**src/rtl/rr_arbiter8.sv**
```systemverilog
// Eight-way round-robin arbiter with registered one-hot grant, grant index and
// a hold limit that forcibly ends an ownership after MAX_HOLD cycles.
module rr_arbiter8 #(
  parameter int MAX_HOLD = 16,
  parameter int CNT_W    = 8
) (
  input  logic       clk,
  input  logic       reset,
  input  logic [7:0] req,
  input  logic       done,
  output logic [7:0] grant,
  output logic [2:0] grant_id,
  output logic       grant_valid,
  output logic       timeout
);

  typedef enum logic [0:0] {
    ST_IDLE  = 1'b0,
    ST_GRANT = 1'b1
  } state_t;

  localparam logic             HOLD_EN   = (MAX_HOLD != 0);
  localparam logic [CNT_W-1:0] HOLD_LAST = CNT_W'(MAX_HOLD - 1);
  localparam logic [CNT_W-1:0] CNT_MAX   = {CNT_W{1'b1}};
  localparam logic [CNT_W-1:0] CNT_ONE   = {{(CNT_W-1){1'b0}}, 1'b1};

  // Returns {found, index} of the first set request searching from p upward (mod 8).
  function automatic logic [3:0] rr_pick(input logic [7:0] r, input logic [2:0] p);
    logic [3:0] res;
    logic [2:0] idx;
    res = 4'b0000;
    for (int i = 7; i >= 0; i--) begin
      idx = p + 3'(i);
      if (r[idx]) begin
        res = {1'b1, idx};
      end else begin
        res = res;
      end
    end
    return res;
  endfunction

  state_t           state_r, state_s;
  logic [7:0]       grant_r, grant_s;
  logic [2:0]       grant_id_r, grant_id_s;
  logic             grant_valid_r, grant_valid_s;
  logic             timeout_r, timeout_s;
  logic [2:0]       ptr_r, ptr_s;
  logic [CNT_W-1:0] hold_cnt_r, hold_cnt_s;
  logic [3:0]       pick_s;
  logic             lim_s;
  logic             release_s;

  // Next-state and next-output decode for the IDLE/GRANT controller.
  always_comb begin
    state_s       = state_r;
    grant_s       = grant_r;
    grant_id_s    = grant_id_r;
    grant_valid_s = grant_valid_r;
    timeout_s     = 1'b0;
    ptr_s         = ptr_r;
    hold_cnt_s    = hold_cnt_r;
    pick_s        = rr_pick(req, ptr_r);
    lim_s         = HOLD_EN && (hold_cnt_r == HOLD_LAST);
    release_s     = done | ~req[grant_id_r] | lim_s;

    case (state_r)
      ST_IDLE: begin
        if (pick_s[3]) begin
          grant_s       = 8'b0000_0001 << pick_s[2:0];
          grant_id_s    = pick_s[2:0];
          grant_valid_s = 1'b1;
          hold_cnt_s    = {CNT_W{1'b0}};
          state_s       = ST_GRANT;
        end else begin
          grant_s       = 8'b0000_0000;
          grant_valid_s = 1'b0;
        end
      end
      ST_GRANT: begin
        if (release_s) begin
          grant_s       = 8'b0000_0000;
          grant_valid_s = 1'b0;
          ptr_s         = grant_id_r + 3'd1;
          // Only a genuine limit expiry pulses timeout; done or a dropped request win.
          timeout_s     = lim_s & ~done & req[grant_id_r];
          state_s       = ST_IDLE;
        end else if (hold_cnt_r != CNT_MAX) begin
          hold_cnt_s    = hold_cnt_r + CNT_ONE;
        end else begin
          hold_cnt_s    = hold_cnt_r;
        end
      end
      default: begin
        state_s       = ST_IDLE;
        grant_s       = 8'b0000_0000;
        grant_valid_s = 1'b0;
      end
    endcase
  end

  // State and output registers with synchronous reset.
  always_ff @(posedge clk) begin
    if (reset) begin
      state_r       <= ST_IDLE;
      grant_r       <= 8'b0000_0000;
      grant_id_r    <= 3'd0;
      grant_valid_r <= 1'b0;
      timeout_r     <= 1'b0;
      ptr_r         <= 3'd0;
      hold_cnt_r    <= {CNT_W{1'b0}};
    end else begin
      state_r       <= state_s;
      grant_r       <= grant_s;
      grant_id_r    <= grant_id_s;
      grant_valid_r <= grant_valid_s;
      timeout_r     <= timeout_s;
      ptr_r         <= ptr_s;
      hold_cnt_r    <= hold_cnt_s;
    end
  end

  assign grant       = grant_r;
  assign grant_id    = grant_id_r;
  assign grant_valid = grant_valid_r;
  assign timeout     = timeout_r;

endmodule

```
**config.mk**
```make
export PLATFORM = ihp-sg13g2
export DESIGN_NAME = rr_arbiter8
export DESIGN_NICKNAME = d
export VERILOG_FILES = /design/src/rtl/rr_arbiter8.sv
export SDC_FILE = /design/constraint.sdc
export NUM_CORES = 1
export LEC_CHECK = 0
export ABC_AREA = 0
export BUFFER_PORTS_ARGS = -buffer_cell sg13g2_buf_2
export CAP_MARGIN = 20
export CORE_MARGIN = 30
export CORE_UTILIZATION = 65
export DETAILED_ROUTE_END_ITERATION = 8
export PLACE_DENSITY = 0.87
export SYNTH_ARGS = -nofsm -noshare
export SYNTH_HDL_FRONTEND = slang
export SYNTH_SLANG_ARGS = --single-unit
```
**constraint.sdc**
```tcl
create_clock -name clk -period 3.5 [get_ports clk]
set_input_delay 0 -clock clk [delete_from_list [all_inputs] [get_ports clk]]
set_output_delay 0 -clock clk [all_outputs]
set_load 0.02 [all_outputs]
```
Word level (Yosys, flattened, before mapping)
Cells that the tools add are included.
W data, S select, Z words.
- register bits after elaboration: 25
- word-level logic and storage cells: 82
- add/subtract/negate cells: 9
- magnitude comparators: 9
- eq/ne operators: 6
- shifts and indexed selects: 1
- multiplexer cells: 38
- bitwise gates (word level): 8
- reduce and logical (&&, ||, !) cells: 4
- operators by type and width (operator ; count):
    $mux W8 ; 5
    $lt A3 B4 Y1 const B ; 9
    $mux W4 ; 8
    $pmux W8 S2 ; 2
    $bmux W1 S3 ; 9
    $add A3 B3 Y3 const B ; 4
    $mux W1 ; 12
    $add A8 B1 Y8 const B ; 1
    $eq A8 B4 Y1 const B ; 1
    $ne A8 B8 Y1 const B ; 1
    $shl A1 B3 Y8 const A ; 1
    $add A3 B1 Y3 const B ; 2
    $add A3 B2 Y3 const B ; 2
    $ne A2 B1 Y1 const B ; 2
    $ne A2 B2 Y1 const B ; 2
    $not A1 Y1 ; 4
    $pmux W1 S2 ; 2
    $reduce_and A2 Y1 ; 2
    $reduce_and A3 Y1 ; 1
    $reduce_or A3 Y1 ; 1
    $and A1 B1 Y1 ; 2
    $or A1 B1 Y1 ; 2

Depth between registers and ports, before layout
- depth after elaboration: 14
- depth in mapped cells: 11
- gate-level depth less buffers: 8

Least setup slack after synthesis
OpenSTA, ideal clock, no wires.
- path type: reg-to-reg
- start: register ptr_r[2]
- end: register grant_r[0] (netlist: grant[0])
- data arrival time: 1416 ps
- data required time: 3377 ps
- slack: 1962 ps
- stages on the path, launching flop included: 10
- buffers on the path: 1
- clock period less this slack: 1538 ps
- cell sequence: dfrbpq_1 > buf_16 > mux2_1 > mux4_1 > nor2_2 > nand4_1 > nor2b_1 > a221oi_1 > nand2b_1 > o21ai_1
- longest elaborated chain between the ends: 14
- RTL lines (what ; line ; text):
    from (decl) ; 48 ; logic [2:0] ptr_r, ptr_s;
    from (signal assigned) ; 118 ; ptr_r <= ptr_s;
    $add A3 B3 Y3 ; 33 ; idx = p + 3'(i);
    $bmux W1 S3 ; 34 ; if (r[idx]) begin
    $mux W1 (implied by the code) ; 34 ;
    $mux W4 (7 in series) ; 34 ;
    $mux W4 * ; 34 ;
    $shl A1 B3 Y8 ; 70 ; grant_s = 8'b0000_0001 << pick_s[2:0];
    $mux W8 * ; 69 ; if (pick_s[3]) begin
    $pmux W8 S2 * ; 67 ; case (state_r)
    to (signal assigned) ; 114 ; grant_r <= grant_s;
    to (decl) ; 44 ; logic [7:0] grant_r, grant_s;
Every way passes the cells marked *; elsewhere a longest branch is shown, timed or not. The select of a mux whose other input is x is not followed.
A chain may end at the register's enable or synchronous reset.

Worst setup path after layout
- start: register ptr_r[1]
- end: register grant_r[0] (netlist: grant[0])
Same word-level chain as after synthesis.

==> flow_summary.json <==
{
  "regArea_um2": 1225,
  "die_h_um": 141.2,
  "p_int_mw": 0.5771,
  "r2r_slack_ns": 1.32,
  "tightestPinTransition_ns": 0.3942,
  "first_global_vias": 2109,
  "path_buf_inv": 3,
  "antenna_cells_inserted": 0,
  "vdd_drop_max_mv": 1.238,
  "critical_path_depth": 11,
  "nWellTaps": 0,
  "outcome": "finished clean",
  "grtUsageTotal_pct": 5.247,
  "fin_area_um2": 4462,
  "die_width_um": 141.2,
  "gp_congestion": 0.4833,
  "cts_hold_buffers": 1,
  "start_kind": "flop",
  "vias": 2062,
  "crit_path_frequent_cell": "buf_1",
  "antenna_found_initial": 0,
  "rsz0062_at_grt": "false",
  "detail-route-antenna-nets": 0,
  "p_leak_nw": 141.6,
  "crit_type": "flop to flop",
  "rows": 21,
  "placed_area_um2": 4356,
  "cts.repair.resized": 0,
  "hold_ws_ns": 0.01689,
  "p_switching_mw": 0.2084,
  "synthSimpleGateAreaFrac_pct": 23.69,
  "synthXorXnorAreaFrac_pct": 2.708,
  "fill_cells": 319,
  "cts_post_setup_buffers_inserted": 0,
  "synth_comb_area_leader": "simple AND/OR/NAND/NOR gates",
  "start_util_pct": 67.01,
  "ys_ff_latch": 25,
  "pwr-share-clk_pct": 14.9,
  "muxShareOfSynthArea_pct": 18.06,
  "htreeDepth": 2,
  "post_drt_wl_per_cell_um": 23.27,
  "worst-path-max-fanout": 8,
  "clkSinkCount": 25,
  "fin_crit_sh_pct": 62.38,
  "share_comb_of_total_power_pct": 31.3,
  "via_per_inst": 6.424,
  "synth_top_cell_area_share_pct": 28.56,
  "cp-end-kind": "flop",
  "yosysUniqueCellTypes": 38,
  "synth_compound_area_share_pct": 14.76,
  "die_area_um2": 19950,
  "multiInputGateArea_um2": 2540,
  "core_area_um2": 6401,
  "firstDrtPassIters": 4,
  "grt_max_degree": 9,
  "clk_latency_ns": 0.19,
  "drc": 0,
  "grt_overflow": 0,
  "p_sw_share_pct": 26.53,
  "timing.max_cap.violations": 0,
  "first_iter_violations": 191,
  "max_freq_mhz": 458.0,
  "path_delay_family": "simple AND/OR/NAND/NOR gates",
  "area_delta_synth_final_pct": 4.019,
  "yosysMostFrequentCell": "dfrbpq_1",
  "fin_nets": 331,
  "synth_commonest_cells": "dfrbpq_1, nand2_1, nor2_1, o21ai_1, a21oi_1",
  "root_buffer": "buf_4",
  "grt_pass1_wl_um": 12430,
  "hold_path_class": "primary input to flop",
  "final_max_slew_viol_count": 0,
  "cpMaxStageDelayCell": "a221oi_1",
  "relSlewSlack_pct": 84.28,
  "drv_fanout": 0,
  "portBuffers": 23,
  "synth_top_area_cell": "dfrbpq_1",
  "yosys_warnings": 1,
  "p_per_area_nw_per_um2": 176.1,
  "fin_crit_ns": 2.183,
  "dp_hpwl_um": 6033,
  "synthTopCellsByArea": "dfrbpq_1, mux4_1, buf_8, o21ai_1, buf_16",
  "clockBufferDepth": 2,
  "path_clk_slew_ns": 0.05,
  "r2r_cells": 11,
  "ys.flop_type": "dfrbpq_1",
  "layout-drive-gt1-share_pct": 12.46,
  "avgSynthCellArea_um2": 16.19,
  "yosysSeqAreaShare_pct": 28.56,
  "post-route-util_pct": 69.70,
  "fin_skew_ns": 0.005598,
  "cp_data_required_time_ns": 3.58,
  "slowest_delay_ns": 0.35,
  "io_pins": 24,
  "setup_viol": 0,
  "hold_violations": 0,
  "crit_chain": "buf_1 > buf_1 > buf_1 > or3_1 > nand2_2 > mux2_1 > nand4_1 > nor2b_1 > a221oi_1 > nand2b_1 > o21ai_1",
  "cp_data_arrival_time_ns": 2.26,
  "wl_um": 7470,
  "seqPwrFrac_pct": 53.8,
  "netlist_area_um2": 4289,
  "cts_tree": "done",
  "tns_ns": 0,
  "synthCells": 265,
  "numCtsBuffers": 5,
  "hold_path_depth": 4
}
[placed cells by master, fill, tap and decap left out, types with 4 or more instances in the layout]
cell type,n
nand2_1,24
mux4_1,14
nand2b_1,7
nor3_1,5
and2_1,6
tiehi,25
xnor2_1,4
dfrbpq_1,25
nand2_2,4
mux2_1,10
buf_4,5
nor4_1,8
nor2b_1,9
nand3_1,6
xor2_1,4
buf_2,23
inv_1,12
a21o_1,7
a21oi_1,19
or2_1,5
nand3b_1,5
buf_1,19
nor2_1,21
o21ai_1,21
a22oi_1,10
a221oi_1,4
[state kept, by name, summed over array words and instances, names as in the netlist]
register and count:
grant 8, hold_cnt_r 8, grant_id 3, ptr_r 3, grant_valid 1, state_r 1
timeout 1
[worst min-delay path, cell delays in order]
cell and delay, ns:
buf_2 0.05, inv_1 0.04, nand2_1 0.04, nor4_1 0.04
[power groups by stage]
stage | Sequential (mW) | Combinational [mW] | Clock [mW]
5_1_grt | 0.424 | 0.269 | 0.129
3_3_place_gp | 0.427 | 0.238 | 0
2_1_floorplan | 0.428 | 0.211 | 0
4_1_cts | 0.422 | 0.245 | 0.120
3_5_place_dp | 0.428 | 0.243 | 0
6_report | 0.422 | 0.246 | 0.117
[layer usage]
| metal | routed length [um] | share of wire [%] | GRT usage, % |
|---|---|---|---|
| Metal2 | 3831 | 51 | 13.06 |
| Metal3 | 3345 | 45 | 8.431 |
| Metal4 | 293 | 3.9 | 0 |
| Metal5 | 0 | 0 | 0 |
[cell families after synthesis]
group	Yosys count
AND/OR/NAND/NOR	112
buffers and inverters	30
flip-flops	25
XOR/XNOR	8
other	1
multiplexers	27
AO/OA/AOI/OAI	62
[final timing paths]
| check | from | end |
|---|---|---|
| worst min-delay path | done | timeout$_SDFF_PP0_ |
| worst max register to register | ptr_r[1]$_SDFFE_PP0P_ | grant[0]$_SDFFE_PP0P_ |
| worst min register to register | grant[3]$_SDFFE_PP0P_ | grant[3]$_SDFFE_PP0P_ |
| worst max-delay path | ptr_r[1]$_SDFFE_PP0P_ | grant[0]$_SDFFE_PP0P_ |
[layout make-up]
type                            instances  area share [%]
Multi-Input combinational cell        209           56.93
Sequential cell                        25           27.45
Timing Repair Buffer                   43           8.133
Tie cell                               25           4.067
Clock buffer                            5           1.627
Inverter                               11           1.423
Clock inverter                          3          0.3660
[stage by stage]
| step | setup WS, ns | total power [mW] | instances |
|---|---|---|---|
| 6_report | 1.317 | 0.7856 | 321 |
| 5_1_grt | 1.099 | 0.8218 | 321 |
| 4_1_cts | 1.334 | 0.7876 | 321 |
| 3_5_place_dp | 1.356 | 0.6711 | 312 |
| 3_3_place_gp | 1.420 | 0.6655 | 312 |
| 2_1_floorplan | 1.962 | 0.6391 | 289 |
Note: power is estimated with default switching activity, not from simulation.
